==> src/rtl/phase_sequencer_if.sv <==
// Phase sequencer bundle: control inputs, phase strobes, status and counters.
// master = sequencer side, slave = control/datapath side.
interface phase_sequencer_if #(
    parameter int NPHASE = 5,
    parameter int CNT_W  = 32
);
    localparam int IW = $clog2(NPHASE);

    logic              exec;
    logic              mode_step;
    logic              halt_req;
    logic              mem_busy;
    logic              bp_en;
    logic [15:0]       bp_addr;
    logic [15:0]       pc;
    logic [NPHASE-1:0] phase;
    logic [IW-1:0]     phase_idx;
    logic              running;
    logic              halted;
    logic              bp_hit;
    logic              instr_done;
    logic [CNT_W-1:0]  cycle_cnt;
    logic [CNT_W-1:0]  instr_cnt;

    modport master (
        input  exec, mode_step, halt_req, mem_busy,
        input  bp_en, bp_addr, pc,
        output phase, phase_idx, running, halted,
        output bp_hit, instr_done, cycle_cnt, instr_cnt
    );

    modport slave (
        output exec, mode_step, halt_req, mem_busy,
        output bp_en, bp_addr, pc,
        input  phase, phase_idx, running, halted,
        input  bp_hit, instr_done, cycle_cnt, instr_cnt
    );
endinterface

==> src/rtl/phase_sequencer.sv <==
// Multicycle one-hot phase sequencer: run/step/halt, mem stall, PC breakpoint.
// Define PERF_CNT_EN to build the cycle/instruction counters (else tied to 0).
module phase_sequencer #(
    parameter int NPHASE    = 5,
    parameter int MEM_PHASE = 3,
    parameter int CNT_W     = 32
) (
    input  logic               clk,
    input  logic               rst_n,
    phase_sequencer_if.master  bus
);
    localparam int IW = $clog2(NPHASE);
    localparam logic [IW-1:0] LAST = IW'(NPHASE - 1);
    localparam logic [IW-1:0] MEMP = IW'(MEM_PHASE);

    typedef enum logic [1:0] {IDLE, RUN, HALT} state_t;

    state_t            state_q, state_d;
    logic [IW-1:0]     idx_q, idx_d;
    logic [NPHASE-1:0] phase_q, phase_d;
    logic              bp_q, bp_d;
    logic              exempt_q, exempt_d;
    logic              done_q, done_d;
    logic              stall;

    assign stall = (idx_q == MEMP) && bus.mem_busy;

    // pc is expected to carry its post-update value at the last-phase edge
    always_comb begin
        state_d  = state_q;
        idx_d    = idx_q;
        bp_d     = bp_q;
        exempt_d = exempt_q;
        done_d   = 1'b0;
        unique case (state_q)
            IDLE: begin
                if (bus.exec) begin
                    state_d  = RUN;
                    idx_d    = '0;
                    bp_d     = 1'b0;
                    exempt_d = 1'b1;
                end
            end
            RUN: begin
                if (!stall) begin
                    if (idx_q == LAST) begin
                        done_d   = 1'b1;
                        exempt_d = 1'b0;
                        idx_d    = '0;
                        if (bus.halt_req) begin
                            state_d = HALT;
                        end else if (bus.mode_step) begin
                            state_d = IDLE;
                        end else if (bus.bp_en && !exempt_q &&
                                     bus.pc == bus.bp_addr) begin
                            state_d = IDLE;
                            bp_d    = 1'b1;
                        end
                    end else begin
                        idx_d = idx_q + IW'(1);
                    end
                end
            end
            HALT:    state_d = HALT;
            default: state_d = IDLE;
        endcase
        phase_d = (state_d == RUN) ? (NPHASE'(1) << idx_d) : '0;
    end

    always_ff @(posedge clk or negedge rst_n) begin
        if (!rst_n) begin
            state_q  <= IDLE;
            idx_q    <= '0;
            phase_q  <= '0;
            bp_q     <= 1'b0;
            exempt_q <= 1'b0;
            done_q   <= 1'b0;
        end else begin
            state_q  <= state_d;
            idx_q    <= idx_d;
            phase_q  <= phase_d;
            bp_q     <= bp_d;
            exempt_q <= exempt_d;
            done_q   <= done_d;
        end
    end

    assign bus.phase      = phase_q;
    assign bus.phase_idx  = idx_q;
    assign bus.running    = (state_q == RUN);
    assign bus.halted     = (state_q == HALT);
    assign bus.bp_hit     = bp_q;
    assign bus.instr_done = done_q;

`ifdef PERF_CNT_EN
    logic [CNT_W-1:0] cyc_q;
    logic [CNT_W-1:0] ins_q;

    always_ff @(posedge clk or negedge rst_n) begin
        if (!rst_n) begin
            cyc_q <= '0;
            ins_q <= '0;
        end else begin
            if (state_q == RUN) cyc_q <= cyc_q + CNT_W'(1);
            if (done_d)         ins_q <= ins_q + CNT_W'(1);
        end
    end

    assign bus.cycle_cnt = cyc_q;
    assign bus.instr_cnt = ins_q;
`else
    assign bus.cycle_cnt = {CNT_W{1'b0}};
    assign bus.instr_cnt = {CNT_W{1'b0}};
`endif
endmodule

==> src/flat_wrapper.sv <==
// flat-port wrapper written by rule: the top's interface ports become plain ports
module phase_sequencer_flat 
#(
    parameter int NPHASE    = 5,
    parameter int MEM_PHASE = 3,
    parameter int CNT_W     = 32
)
  (clk, rst_n, bus_exec, bus_mode_step, bus_halt_req, bus_mem_busy, bus_bp_en, bus_bp_addr, bus_pc, bus_phase, bus_phase_idx, bus_running, bus_halted, bus_bp_hit, bus_instr_done, bus_cycle_cnt, bus_instr_cnt);
  phase_sequencer_if #(.NPHASE(NPHASE), .CNT_W(CNT_W)) bus_i ();
  input  logic clk;
  input  logic rst_n;
  input wire logic [$bits(bus_i.exec)-1:0] bus_exec;
  input wire logic [$bits(bus_i.mode_step)-1:0] bus_mode_step;
  input wire logic [$bits(bus_i.halt_req)-1:0] bus_halt_req;
  input wire logic [$bits(bus_i.mem_busy)-1:0] bus_mem_busy;
  input wire logic [$bits(bus_i.bp_en)-1:0] bus_bp_en;
  input wire logic [$bits(bus_i.bp_addr)-1:0] bus_bp_addr;
  input wire logic [$bits(bus_i.pc)-1:0] bus_pc;
  output wire logic [$bits(bus_i.phase)-1:0] bus_phase;
  output wire logic [$bits(bus_i.phase_idx)-1:0] bus_phase_idx;
  output wire logic [$bits(bus_i.running)-1:0] bus_running;
  output wire logic [$bits(bus_i.halted)-1:0] bus_halted;
  output wire logic [$bits(bus_i.bp_hit)-1:0] bus_bp_hit;
  output wire logic [$bits(bus_i.instr_done)-1:0] bus_instr_done;
  output wire logic [$bits(bus_i.cycle_cnt)-1:0] bus_cycle_cnt;
  output wire logic [$bits(bus_i.instr_cnt)-1:0] bus_instr_cnt;
  assign bus_i.exec = bus_exec;
  assign bus_i.mode_step = bus_mode_step;
  assign bus_i.halt_req = bus_halt_req;
  assign bus_i.mem_busy = bus_mem_busy;
  assign bus_i.bp_en = bus_bp_en;
  assign bus_i.bp_addr = bus_bp_addr;
  assign bus_i.pc = bus_pc;
  assign bus_phase = bus_i.phase;
  assign bus_phase_idx = bus_i.phase_idx;
  assign bus_running = bus_i.running;
  assign bus_halted = bus_i.halted;
  assign bus_bp_hit = bus_i.bp_hit;
  assign bus_instr_done = bus_i.instr_done;
  assign bus_cycle_cnt = bus_i.cycle_cnt;
  assign bus_instr_cnt = bus_i.instr_cnt;
  phase_sequencer #(.NPHASE(NPHASE), .MEM_PHASE(MEM_PHASE), .CNT_W(CNT_W)) u_core (.clk(clk), .rst_n(rst_n), .bus(bus_i));
endmodule
==> config.mk <==
export PLATFORM = ihp-sg13g2
export DESIGN_NAME = phase_sequencer_flat
export DESIGN_NICKNAME = d
export VERILOG_FILES = /design/src/rtl/phase_sequencer_if.sv /design/src/rtl/phase_sequencer.sv /design/src/flat_wrapper.sv
export SDC_FILE = /design/constraint.sdc
export NUM_CORES = 1
export LEC_CHECK = 0
export ABC_CLOCK_PERIOD_IN_PS = 1000
export BUFFER_PORTS_ARGS = -buffer_cell sg13g2_buf_2
export CORE_UTILIZATION = 39
export DETAILED_ROUTE_END_ITERATION = 10
export PLACE_DENSITY = 0.81
export SLEW_MARGIN = 10
export SYNTH_ARGS = -nofsm -noshare
export SYNTH_HDL_FRONTEND = slang
export SYNTH_SLANG_ARGS = --single-unit
==> constraint.sdc <==
create_clock -name clk -period 1 [get_ports clk]
set_input_delay 0.2 -clock clk [delete_from_list [all_inputs] [get_ports clk]]
set_output_delay 0.2 -clock clk [all_outputs]
set_load 0.01 [all_outputs]
# Word-level counts from Yosys, hierarchy flattened
# Index checks and enable logic that the tools add are counted.
# word_totals
register_bits	13
in_bits	39
out_inout_bits	76
wordCells	54
# op_classes
add_sub_neg	1
n_eq_ne	12
shifts	1
n_mux	26
n_reduce_logical	8
# op_table
op	count
$eq A16 B16 Y1	1
$mux W1	12
$mux W2	6
$mux W3	3
$ne A2 B2 Y1 const B	4
$reduce_and A7 Y1	1
$pmux W2 S3	1
$pmux W3 S2	1
$mux W5	1
$shl A1 B3 Y5 const A	1
$eq A2 B1 Y1 const B	2
$ne A2 B1 Y1 const B	2
$pmux W1 S2	2
$reduce_and A4 Y1	1
$add A3 B1 Y3 const B	1
$eq A3 B2 Y1 const B	1
$eq A3 B3 Y1 const B	1
$logic_and A1 B1 Y1	3
$eq A2 B2 Y1 const B	1
$logic_not A2 Y1	1
$reduce_bool A2 Y1	1
$logic_not A1 Y1	1

# Depth between registers and ports, before layout
# Gate-level depths: netlist of the first run.
# depth
depth_word	11
mapped_depth	6
depth_no_buf	6

# Worst setup path before layout of the first run
# No wires, ideal clock.
# synth_timing
kind	in2reg
startpoint	input port bus_bp_en
endpoint	register u_core.phase_q[0], in the netlist u_core.bus.phase[0]
setup_ns	0.125
t_arrival_ns	0.760
t_required_ns	0.875
slack_ns	0.115
cell_stages	5
path_buffers	0
cell_sequence	nor2b_2 > nand4_1 > nor4_2 > and3_1 > nor4_1
# synth_between
elab_chain_cells	10
# synth_lines
item	line_no	source
start, declared	flat_wrapper.sv:16	input wire logic [$bits(bus_i.bp_en)-1:0] bus_bp_en;
$logic_and A1 B1 Y1 (2 in series)	phase_sequencer.sv:54	end else if (bus.bp_en && !exempt_q &&
$mux W2	phase_sequencer.sv:54	
$mux W2	phase_sequencer.sv:52	end else if (bus.mode_step) begin
$mux W2	phase_sequencer.sv:50	if (bus.halt_req) begin
$mux W2	phase_sequencer.sv:46	if (idx_q == LAST) begin
$mux W2	phase_sequencer.sv:45	if (!stall) begin
$pmux W2 S3	phase_sequencer.sv:35	unique case (state_q)
$eq A2 B1 Y1	phase_sequencer.sv:67	phase_d = (state_d == RUN) ? (NPHASE'(1) << idx_d) : '0;
$mux W5	phase_sequencer.sv:67	
via u_core.phase_d[0]	phase_sequencer.sv:20	logic [NPHASE-1:0] phase_q, phase_d;
end signal, assigned	phase_sequencer.sv:81	phase_q <= phase_d;
end, declared	phase_sequencer.sv:20	
# The timed path passes the listed nets, and every way through them passes these cells.
# A chain may end at the register's enable or synchronous reset.

# Worst setup path in the final report of the first run
# layout_timing
startpoint	register u_core.state_q[0]
endpoint	output port bus_running
# layout_between
elab_chain_cells	1
# layout_lines
item	line_no	source
start, declared	phase_sequencer.sv:18	state_t state_q, state_d;
start signal, assigned	phase_sequencer.sv:79	state_q <= state_d;
$eq A2 B1 Y1	phase_sequencer.sv:90	assign bus.running = (state_q == RUN);
end, declared	flat_wrapper.sv:21	output wire logic [$bits(bus_i.running)-1:0] bus_running;
# Every way passes these cells.

==> results of run 1 <==
-- stage by stage --
step	utilization [%]	worst slack [ps]	hold WS, ps	setup TNS (ps)
floorplan	-	115	258	0
global placement	50.2	23.5	293	0
detailed placement	50.2	-7.37	295	-10.7
CTS	51.3	25.8	158	0
global route	51.8	8.45	159	0
finish	51.8	83.8	161	0
-- state kept, by name, summed over array words and instances (netlist names) --
| name | count |
|---|---|
| u_core.bus.phase_idx | 3 |
| u_core.bus.bp_hit | 1 |
| u_core.bus.phase | 5 |
| u_core.exempt_q | 1 |
| u_core.bus.instr_done | 1 |
| u_core.state_q | 2 |
-- cells in the final DEF, fill, tap and decap left out --
cell type and count:
nand2_1 4, a21o_1 2, inv_1 9, nor2_1 8, nor3_2 1, o21ai_1 5, nand4_1 4, nand2b_1 5
nand2b_2 1, buf_1 6, a21oi_1 4, a22oi_1 1, inv_2 1, buf_4 3, nor4_1 1, tielo 64
nand2_2 1, nand3_1 5, and3_1 1, nor3_1 4, buf_2 52, nor2b_1 3, nor2b_2 1, dfrbpq_1 13
nor4_2 3, xnor2_1 13
-- where the power goes --
part	switching, mW	total (mW)	internal [mW]
logic	0.473	0.820	0.347
clock network	0.101	0.215	0.113
registers	0.0782	1.06	0.980
total	0.653	2.09	1.44
-- area by class of cell --
cell class	instances	share of cell area [%]
clock buffer	3	1.78
clock inverter	1	0.222
inverter	9	2.07
multi-input combinational	67	30.0
sequential	13	26.0
tie	64	18.9
timing repair buffer	58	21.0
-- what timing repair did --
action / CTS / global route
gates resized for setup: 0 / 1
endpoints found under the setup margin: 0 / 2
setup buffers: 0 / 3
-- worst min-delay path by stage --
stage                                              from  slack (ps)                            end
final                                      bus_mem_busy         160  u_core.bus.phase[4]$_DFF_PN0_
after global routing                       bus_mem_busy         160  u_core.bus.phase[4]$_DFF_PN0_
after CTS                                  bus_mem_busy         160  u_core.bus.phase[4]$_DFF_PN0_
after detailed placement  u_core.bus.bp_hit$_DFFE_PN0P_         300  u_core.bus.bp_hit$_DFFE_PN0P_
after global placement    u_core.bus.bp_hit$_DFFE_PN0P_         290  u_core.bus.bp_hit$_DFFE_PN0P_
after floorplan                            bus_mem_busy         260  u_core.bus.phase[4]$_DFF_PN0_
-- routing by layer --
| metal | part of all wire, % | track usage [%] | wire, um | vias up |
|---|---|---|---|---|
| Metal5 | 0 | 0 | 0 | - |
| Metal1 | - | - | - | 502 |
| Metal4 | 1.4 | 0 | 65 | 0 |
| Metal3 | 37 | 7.31 | 1680 | 10 |
| Metal2 | 62 | 15.7 | 2810 | 350 |
-- cells by family after synthesis --
logic type / synth area share (%)
buf+inv: 28.0
simple gates: 22.3
xor+xnor: 9.85
flops: 33.2
compound gates: 6.15
other cells: 0.379
==> flow_summary_export.csv, run 1 <==
group,metric,value,unit
logic_synthesis,synth.top_cell.area_share,33.2,%
route,finalWirelength,4.56,mm
route,wl_per_cell,21.2,um
critical_path,timing.reg2reg.setup_slack,90,ps
timing,drv_fanout,0,
outcome,outcome,"completed",
logic_synthesis,synth_common_cells,"64 x buf_1, 13 x dfrbpq_1, 13 x xnor2_1",
critical_path,r2r-end,"u_core.bus.phase_idx[2]$_DFF_PN0_",
place,port_buffers,50,
timing,setup_viol,0,
cts,htreeDepth,1,
logic_synthesis,synthDistinctLibCells,25,
place,dpl-instance-area,2380,um^2
critical_path,r2r_start,"u_core.bus.phase_idx[2]$_DFF_PN0_",
timing,rsz0062_at_grt,"no",
timing,maxSlewViolCount,0,
timing,finalCritPeriodShare,91.6,%
global_route,grt_max_degree,9,
critical_path,crit_path_end,"bus_running",
critical_path,start_kind,"register",
final_layout,fillers,290,
final_layout,diodes,0,
cts,clock-sinks,13,
power_and_ir_drop,power.density,854,nW/um^2
floorplanning,start_util,40.5,%
cts,numCtsBuffers,3,
critical_path,crit_path_end_kind,"output pin",
critical_path,rr_worst_depth,5,
logic_synthesis,synthFlopType,"dfrbpq_1",
floorplanning,die_h,105,um
timing,tightestPinTransition,194,ps
logic_synthesis,yosysMostFrequentCell,"buf_1",
final_layout,layout.nets,255,
critical_path,worst_path_largest_cell_delay,240,ps
worst_hold_path,holdCritPathClass,"in2reg",
critical_path,path_cells,"nand2_2 -> inv_2 -> buf_2",
floorplanning,coreArea,4740,um^2
route,drt_iter0_markers,31,
cts,clock_latency,170,ps
final_layout,drive_gt1_share,29.3,%
route,drc,0,
route,drt_pass1_iterations,4,
route,antenna_left,0,
logic_synthesis,post-synth-top-area-cell,"dfrbpq_1",
place,hpwlAfterDp,4.13,mm
cts,root_buffer,"buf_4",
logic_synthesis,syn_area_per_cell,12.3,um^2
logic_synthesis,synth_area_leaders,"dfrbpq_1 33%, buf_1 24%, xnor2_1 9.8%, nor4_2 3.4%, nor2_1 3.0%",
global_route,grt_pass1_wl,6.36,mm
place,gp_congestion,0.552,
power_and_ir_drop,peakVddDrop,6.46,mV
global_route,grt_pass1_vias,891,
final_layout,layoutNonFillerInstCount,215,
critical_path,crit_required,800,ps
route,route.vias.total,862,
timing,hold_violations,0,
power_and_ir_drop,cellLeakagePower,151,nW
logic_synthesis,synthCells,156,
critical_path,crit_type,"reg2out",
critical_path,worst-path-max-fanout,6,
critical_path,crit_buf_inv,2,
global_route,globalRouteOverflowTotal,0,
global_route,globalRouteTotalUtil,5.47,%
critical_path,critPathTopFamily,"flip-flops",
place,dp_cells,208,
route,viasPerCell,4.01,
critical_path,slowest_stage,"dfrbpq_1",
timing,post-route-min-period,916,ps
final_layout,area_delta_synth_final,27.9,%
worst_hold_path,min_path_cells,2,
cts,cts_tree,"built",
logic_synthesis,yosysWarnings,1,
logic_synthesis,yosys_register_bits,13,
cts,cts_hold_buffers,0,
logic_synthesis,netlist_area,1920,um^2
timing,maxSlewHeadroom,92.2,%
critical_path,cp.arrival,720,ps
critical_path,crit_cells,3,
floorplanning,rows,18,
floorplanning,ios,115,
final_layout,final-seq-area,637,um^2
final_layout,fin_area,2450,um^2
final_layout,multi_input_area,735,um^2
timing,skew,1.31,ps
floorplanning,fp.dieArea,11000,um^2
floorplanning,die_w,105,um
global_route,antenna_found_initial,0,
logic_synthesis,ys_seq_area_share,33.2,%
critical_path,critPathLaunch,"u_core.state_q[0]$_DFF_PN0_",
run,maxCapViolations,0,
cts,clkTransAtPathRegs,40,ps
cts,clock_path_buffers,2,
timing,fmax,1.09,GHz
power_and_ir_drop,finalPower,2.09,mW
floorplanning,nWellTaps,0,
(Power assumes the default switching activity.)
==> inputs of run 2 (changes only) <==
--- a/config.mk
+++ b/config.mk
@@ -5,12 +5,12 @@
 export SDC_FILE = /design/constraint.sdc
 export NUM_CORES = 1
 export LEC_CHECK = 0
-export ABC_CLOCK_PERIOD_IN_PS = 1000
+export ABC_CLOCK_PERIOD_IN_PS = 900
 export BUFFER_PORTS_ARGS = -buffer_cell sg13g2_buf_2
 export CORE_UTILIZATION = 39
+export CTS_CLUSTER_DIAMETER = 200
 export DETAILED_ROUTE_END_ITERATION = 10
 export PLACE_DENSITY = 0.81
-export SLEW_MARGIN = 10
 export SYNTH_ARGS = -nofsm -noshare
 export SYNTH_HDL_FRONTEND = slang
 export SYNTH_SLANG_ARGS = --single-unit
==> constraint.sdc (replaced) <==
create_clock -name clk -period 0.9 [get_ports clk]
set_input_delay 0.18 -clock clk [delete_from_list [all_inputs] [get_ports clk]]
set_output_delay 0.18 -clock clk [all_outputs]
set_load 0.01 [all_outputs]
==> run 2 against run 1 <==
- wire length grew 2.2%
- sequential power grew 15%
- register-to-register slack lost 40 ps
- first-iteration DRC count grew 6.5%
- combinational power grew 19%
- worst setup slack lost 40 ps
- global-route usage grew 0.18 points
- power grew 16%
- non-clock buffer count grew 9
- clock power grew 13%
- via count grew 5.3%
- sequential share of layout area shrank 0.48 points
- critical path type unchanged
- largest cell class unchanged
- highest routed layer unchanged
==> flow_summary_export.csv, run 2 (synthesis gave the netlist of run 1 again) <==
group,metric,value,unit
outcome,outcome,"completed",
cts,htreeDepth,1,
timing,finalCritPeriodShare,95.1,%
timing,maxSlewViolCount,0,
critical_path,crit_path_end_kind,"output pin",
critical_path,r2r-end,"u_core.state_q[1]$_DFF_PN0_",
cts,cts_hold_buffers,0,
floorplanning,fp.dieArea,11000,um^2
global_route,grt_pass1_vias,983,
run,maxCapViolations,0,
timing,post-route-min-period,856,ps
critical_path,crit_required,720,ps
route,viasPerCell,4.05,
timing,fmax,1.17,GHz
critical_path,worst-path-max-fanout,7,
cts,clkTransAtPathRegs,40,ps
final_layout,drive_gt1_share,31.3,%
floorplanning,coreArea,4740,um^2
final_layout,fillers,272,
final_layout,final_common_cell,"tielo",
critical_path,timing.reg2reg.setup_slack,50,ps
global_route,grt_pass1_wl,6.70,mm
floorplanning,nWellTaps,0,
cts,clock_latency,170,ps
timing,maxSlewHeadroom,92.6,%
timing,tightestPinTransition,186,ps
route,route.vias.total,908,
final_layout,layout_common_cells,"64 x tielo, 52 x buf_2, 15 x buf_1, 13 x xnor2_1",
timing,skew,1.15,ps
critical_path,crit_type,"reg2out",
route,wl_per_cell,20.8,um
timing,setup_viol,0,
route,drt_pass1_iterations,4,
floorplanning,die_h,105,um
route,drt_iter0_markers,33,
cts,clock-sinks,13,
cts,clock_path_buffers,2,
critical_path,start_kind,"register",
critical_path,rr_worst_depth,5,
place,gp_congestion,0.553,
power_and_ir_drop,peakVddDrop,5.09,mV
critical_path,r2r_start,"u_core.state_q[1]$_DFF_PN0_",
timing,hold_violations,0,
final_layout,largest_register_ffs,5,
global_route,antenna_found_initial,0,
final_layout,layout.nets,264,
floorplanning,start_util,40.5,%
floorplanning,ios,115,
power_and_ir_drop,power.density,961,nW/um^2
timing,rsz0062_at_grt,"yes",
final_layout,area_delta_synth_final,32.2,%
route,drc,0,
global_route,globalRouteTotalUtil,5.66,%
cts,cts_tree,"built",
critical_path,crit_path_end,"bus_phase_idx[1]",
worst_hold_path,holdCritPathClass,"in2reg",
place,pre_cts_ws,-63.2,ps
cts,numCtsBuffers,3,
power_and_ir_drop,finalPower,2.43,mW
critical_path,cp.arrival,680,ps
timing,setup_ws,43.7,ps
floorplanning,rows,18,
timing,drv_fanout,0,
route,antenna_left,0,
place,hpwlAfterDp,4.15,mm
final_layout,diodes,0,
global_route,globalRouteOverflowTotal,0,
cts,root_buffer,"buf_4",
critical_path,critPathLaunch,"u_core.bus.phase_idx[1]$_DFF_PN0_",
route,finalWirelength,4.66,mm
place,port_buffers,50,
power_and_ir_drop,cellLeakagePower,151,nW
floorplanning,die_w,105,um
global_route,grt_max_degree,9,
## run 2: changes by cell type in the layout (fill, tap and decap cells not counted)
cell / change
dfrbpq_1: -5
inv_4: +1
dfrbpq_2: +5
inv_2: +1
buf_1: +9
inv_1: -2
## run 2: worst min-delay path by stage
stage	to	depth (start not counted)	slack, ps	startpoint
6_report	u_core.bus.phase[4]$_DFF_PN0_	2	140	bus_mem_busy
5_1_grt	u_core.bus.phase[4]$_DFF_PN0_	2	140	bus_mem_busy
4_1_cts	u_core.bus.phase[4]$_DFF_PN0_	2	130	bus_mem_busy
3_3_place_gp	u_core.bus.bp_hit$_DFFE_PN0P_	2	290	u_core.bus.bp_hit$_DFFE_PN0P_
2_1_floorplan	u_core.bus.phase[4]$_DFF_PN0_	1	240	bus_mem_busy
3_5_place_dp	u_core.bus.bp_hit$_DFFE_PN0P_	2	290	u_core.bus.bp_hit$_DFFE_PN0P_
## run 2: layout make-up
type                    count  area [um^2]  area share [%]
clock inverters             1         5.44           0.215
multi-input cells          67          735            29.0
inverters                   9         58.1            2.29
clock buffers               3         43.5            1.72
tie cells                  64          464            18.3
repair buffers             67          581            22.9
flip-flops and latches     13          646            25.5
## run 2: where the power goes
group | switching, mW | internal (mW) | total [mW]
registers | 0.109 | 1.11 | 1.22
logic | 0.537 | 0.436 | 0.973
clock network | 0.118 | 0.126 | 0.244
## run 2: layer usage
layer   wire [um]  track usage (%)  vias up  part of all wire (%)
Metal4         21                0        0                  0.45
Metal5          0                0        -                     0
Metal3       1770             8.18        4                    38
Metal2       2870             15.4      387                    62
Metal1          -                -      517                     -
## run 2: what timing repair did
| action | in CTS | in global routing |
|---|---|---|
| setup buffers | 0 | 9 |
| gates cloned | 0 | 0 |
| pin swaps | 0 | 6 |
| resized for setup | 1 | 9 |
| setup endpoints to repair | 1 | 9 |
## run 2: per-stage QoR
| step | hold WS, ps | util (%) | instances | cell area (um^2) | setup TNS, ps |
|---|---|---|---|---|---|
| 2_1_floorplan | 238 | - | 219 | 2370 | 0 |
| 3_3_place_gp | 292 | 50.7 | 211 | 2400 | -140 |
| 3_5_place_dp | 292 | 50.7 | 211 | 2400 | -161 |
| 4_1_cts | 133 | 51.7 | 215 | 2450 | 0 |
| 5_1_grt | 136 | 53.5 | 224 | 2530 | -44.9 |
| 6_report | 139 | 53.5 | 224 | 2530 | 0 |
## run 2: worst max-delay path, cell delays in order (launching register included)
cell,delay [ps]
dfrbpq_1,260
buf_2,140
buf_2,90
==> inputs of run 3 (changes only) <==
--- a/config.mk
+++ b/config.mk
@@ -10,6 +10,7 @@
 export CORE_UTILIZATION = 39
 export CTS_CLUSTER_DIAMETER = 200
 export DETAILED_ROUTE_END_ITERATION = 10
+export MAX_ROUTING_LAYER = Metal4
 export PLACE_DENSITY = 0.81
 export SYNTH_ARGS = -nofsm -noshare
 export SYNTH_HDL_FRONTEND = slang
==> run 3 against run 2 <==
- worst setup slack improved by 11 ps
- count of clock-buffer cells in the layout unchanged
- core utilization grew 0.27 points
- critical endpoint is now u_core.bus.phase[0]$_DFF_PN0_
==> flow_summary_export.csv, run 3 (synthesis gave the netlist of run 1 again) <==
group,metric,value,unit
critical_path,worst_path_largest_cell_delay,220,ps
critical_path,r2r_start,"u_core.bus.phase_idx[2]$_DFF_PN0_",
route,drc,0,
run,maxCapViolations,0,
global_route,globalRouteTotalUtil,7.90,%
critical_path,start_kind,"register",
route,viasPerCell,3.99,
cts,clock-sinks,13,
final_layout,diodes,0,
cts,clock_latency,170,ps
timing,finalCritPeriodShare,93.9,%
floorplanning,die_h,105,um
floorplanning,ios,115,
cts,htreeDepth,1,
timing,maxSlewHeadroom,92.6,%
timing,fmax,1.18,GHz
power_and_ir_drop,power.density,970,nW/um^2
route,drt_pass1_iterations,3,
power_and_ir_drop,peakVddDrop,5.12,mV
global_route,globalRouteOverflowTotal,0,
cts,clkTransAtPathRegs,40,ps
critical_path,cp.arrival,890,ps
outcome,outcome,"completed",
timing,rsz0062_at_grt,"yes",
critical_path,timing.reg2reg.setup_slack,50,ps
critical_path,critPathLaunch,"u_core.bus.phase_idx[2]$_DFF_PN0_",
critical_path,worst-path-max-fanout,6,
place,pre_cts_ws,-63.2,ps
final_layout,layout.nets,264,
global_route,grt_pass1_vias,991,
cts,root_buffer,"buf_4",
cts,cts_hold_buffers,0,
route,wl_per_cell,20.9,um
critical_path,crit_required,940,ps
final_layout,largest_register_ffs,5,
final_layout,layoutNonFillerInstCount,224,
final_layout,layout_common_cells,"64 x tielo, 52 x buf_2, 15 x buf_1, 13 x xnor2_1, 8 x nor2_1",
cts,cts_tree,"built",
critical_path,crit_path_end_kind,"register",
global_route,grt_pass1_wl,6.71,mm
critical_path,crit_path_frequent_cell,"a21oi_1",
critical_path,path_cells,"nand2b_1 -> nand3_1 -> a21oi_1 -> a21oi_1 -> nor4_2",
place,dp_cells,211,
floorplanning,nWellTaps,0,
final_layout,final_common_cell,"tielo",
timing,fin_setup_tns,0,ps
critical_path,slowest_stage,"dfrbpq_2",
route,route.vias.total,894,
timing,setup_viol,0,
timing,post-route-min-period,845,ps
final_layout,drive_gt1_share,32.1,%
cts,numCtsBuffers,3,
timing,drv_fanout,0,
timing,skew,0.277,ps
timing,hold_slack,138,ps
timing,maxSlewViolCount,0,
place,hpwlAfterDp,4.15,mm
cts,clock_path_buffers,2,
global_route,grt_max_degree,9,
floorplanning,start_util,40.5,%
power_and_ir_drop,finalPower,2.47,mW
power_and_ir_drop,cellLeakagePower,150,nW
floorplanning,fp.dieArea,11000,um^2
final_layout,area_delta_synth_final,32.9,%
timing,tightestPinTransition,187,ps
final_layout,fillers,271,
place,gp_congestion,0.693,
timing,setup_ws,54.5,ps
worst_hold_path,min_from,"bus_mem_busy",
worst_hold_path,holdCritPathClass,"in2reg",
critical_path,crit_type,"reg2reg",
place,port_buffers,50,
timing,hold_violations,0,
route,drt_iter0_markers,27,
floorplanning,rows,18,
floorplanning,die_w,105,um
route,finalWirelength,4.68,mm
route,antenna_left,0,
floorplanning,coreArea,4740,um^2
global_route,antenna_found_initial,0,
## run 3: cell types whose count changed in the layout (fill, tap and decap cells not counted)
cell | before | now
dfrbpq_2 | 5 | 6
nor4_1 | 1 | 0
dfrbpq_1 | 8 | 7
nor4_2 | 3 | 4
## run 3: area by class of cell
cell class,instances,area (um^2),area share (%)
Inverter,9,58.1,2.28
Sequential cell,13,648,25.4
Multi-Input combinational cell,67,746,29.3
Timing Repair Buffer,67,581,22.8
Clock buffer,3,43.5,1.71
Clock inverter,1,5.44,0.214
Tie cell,64,464,18.2
## run 3: per-layer routing
| layer | up-vias | wire length (um) | share of wire [%] | GRT usage (%) |
|---|---|---|---|---|
| Metal1 | 517 | - | - | - |
| Metal2 | 371 | 2900 | 62 | 15.4 |
| Metal3 | 6 | 1760 | 38 | 8.18 |
| Metal4 | 0 | 20 | 0.43 | 0 |
| Metal5 | - | 0 | 0 | - |
## run 3: critical path: cells and delay by family, from the launching register on
kind	cells	cell delay, ps
AOI/OAI and AO/OA	2	190
DFF	1	220
and+or+nand+nor	3	300
## run 3: power by group
| part | internal, mW | switching, mW |
|---|---|---|
| sequential | 1.11 | 0.108 |
| combinational | 0.452 | 0.551 |
| clock | 0.126 | 0.118 |
| total | 1.69 | 0.778 |
## run 3: what timing repair did
item | CTS | global route
pin swaps | 0 | 7
endpoints found under the setup margin | 1 | 9
cloned | 0 | 0
setup buffers | 0 | 9
resized for setup | 1 | 11
## run 3: metrics by stage
stage	cell area [um^2]	utilization [%]
floorplan	2370	-
global placement	2400	50.7
detailed placement	2400	50.7
CTS	2450	51.7
global route	2550	53.8
finish	2550	53.8
## run 3: final timing paths
check                           cells after the start                            end
worst max-delay path                                5  u_core.bus.phase[0]$_DFF_PN0_
worst min-delay path                                2  u_core.bus.phase[4]$_DFF_PN0_
worst max register to register                      5  u_core.bus.phase[0]$_DFF_PN0_
worst min register to register                      2  u_core.bus.bp_hit$_DFFE_PN0P_
max in group asynchronous                           2  u_core.bus.phase[4]$_DFF_PN0_
min in group asynchronous                           1    u_core.state_q[1]$_DFF_PN0_
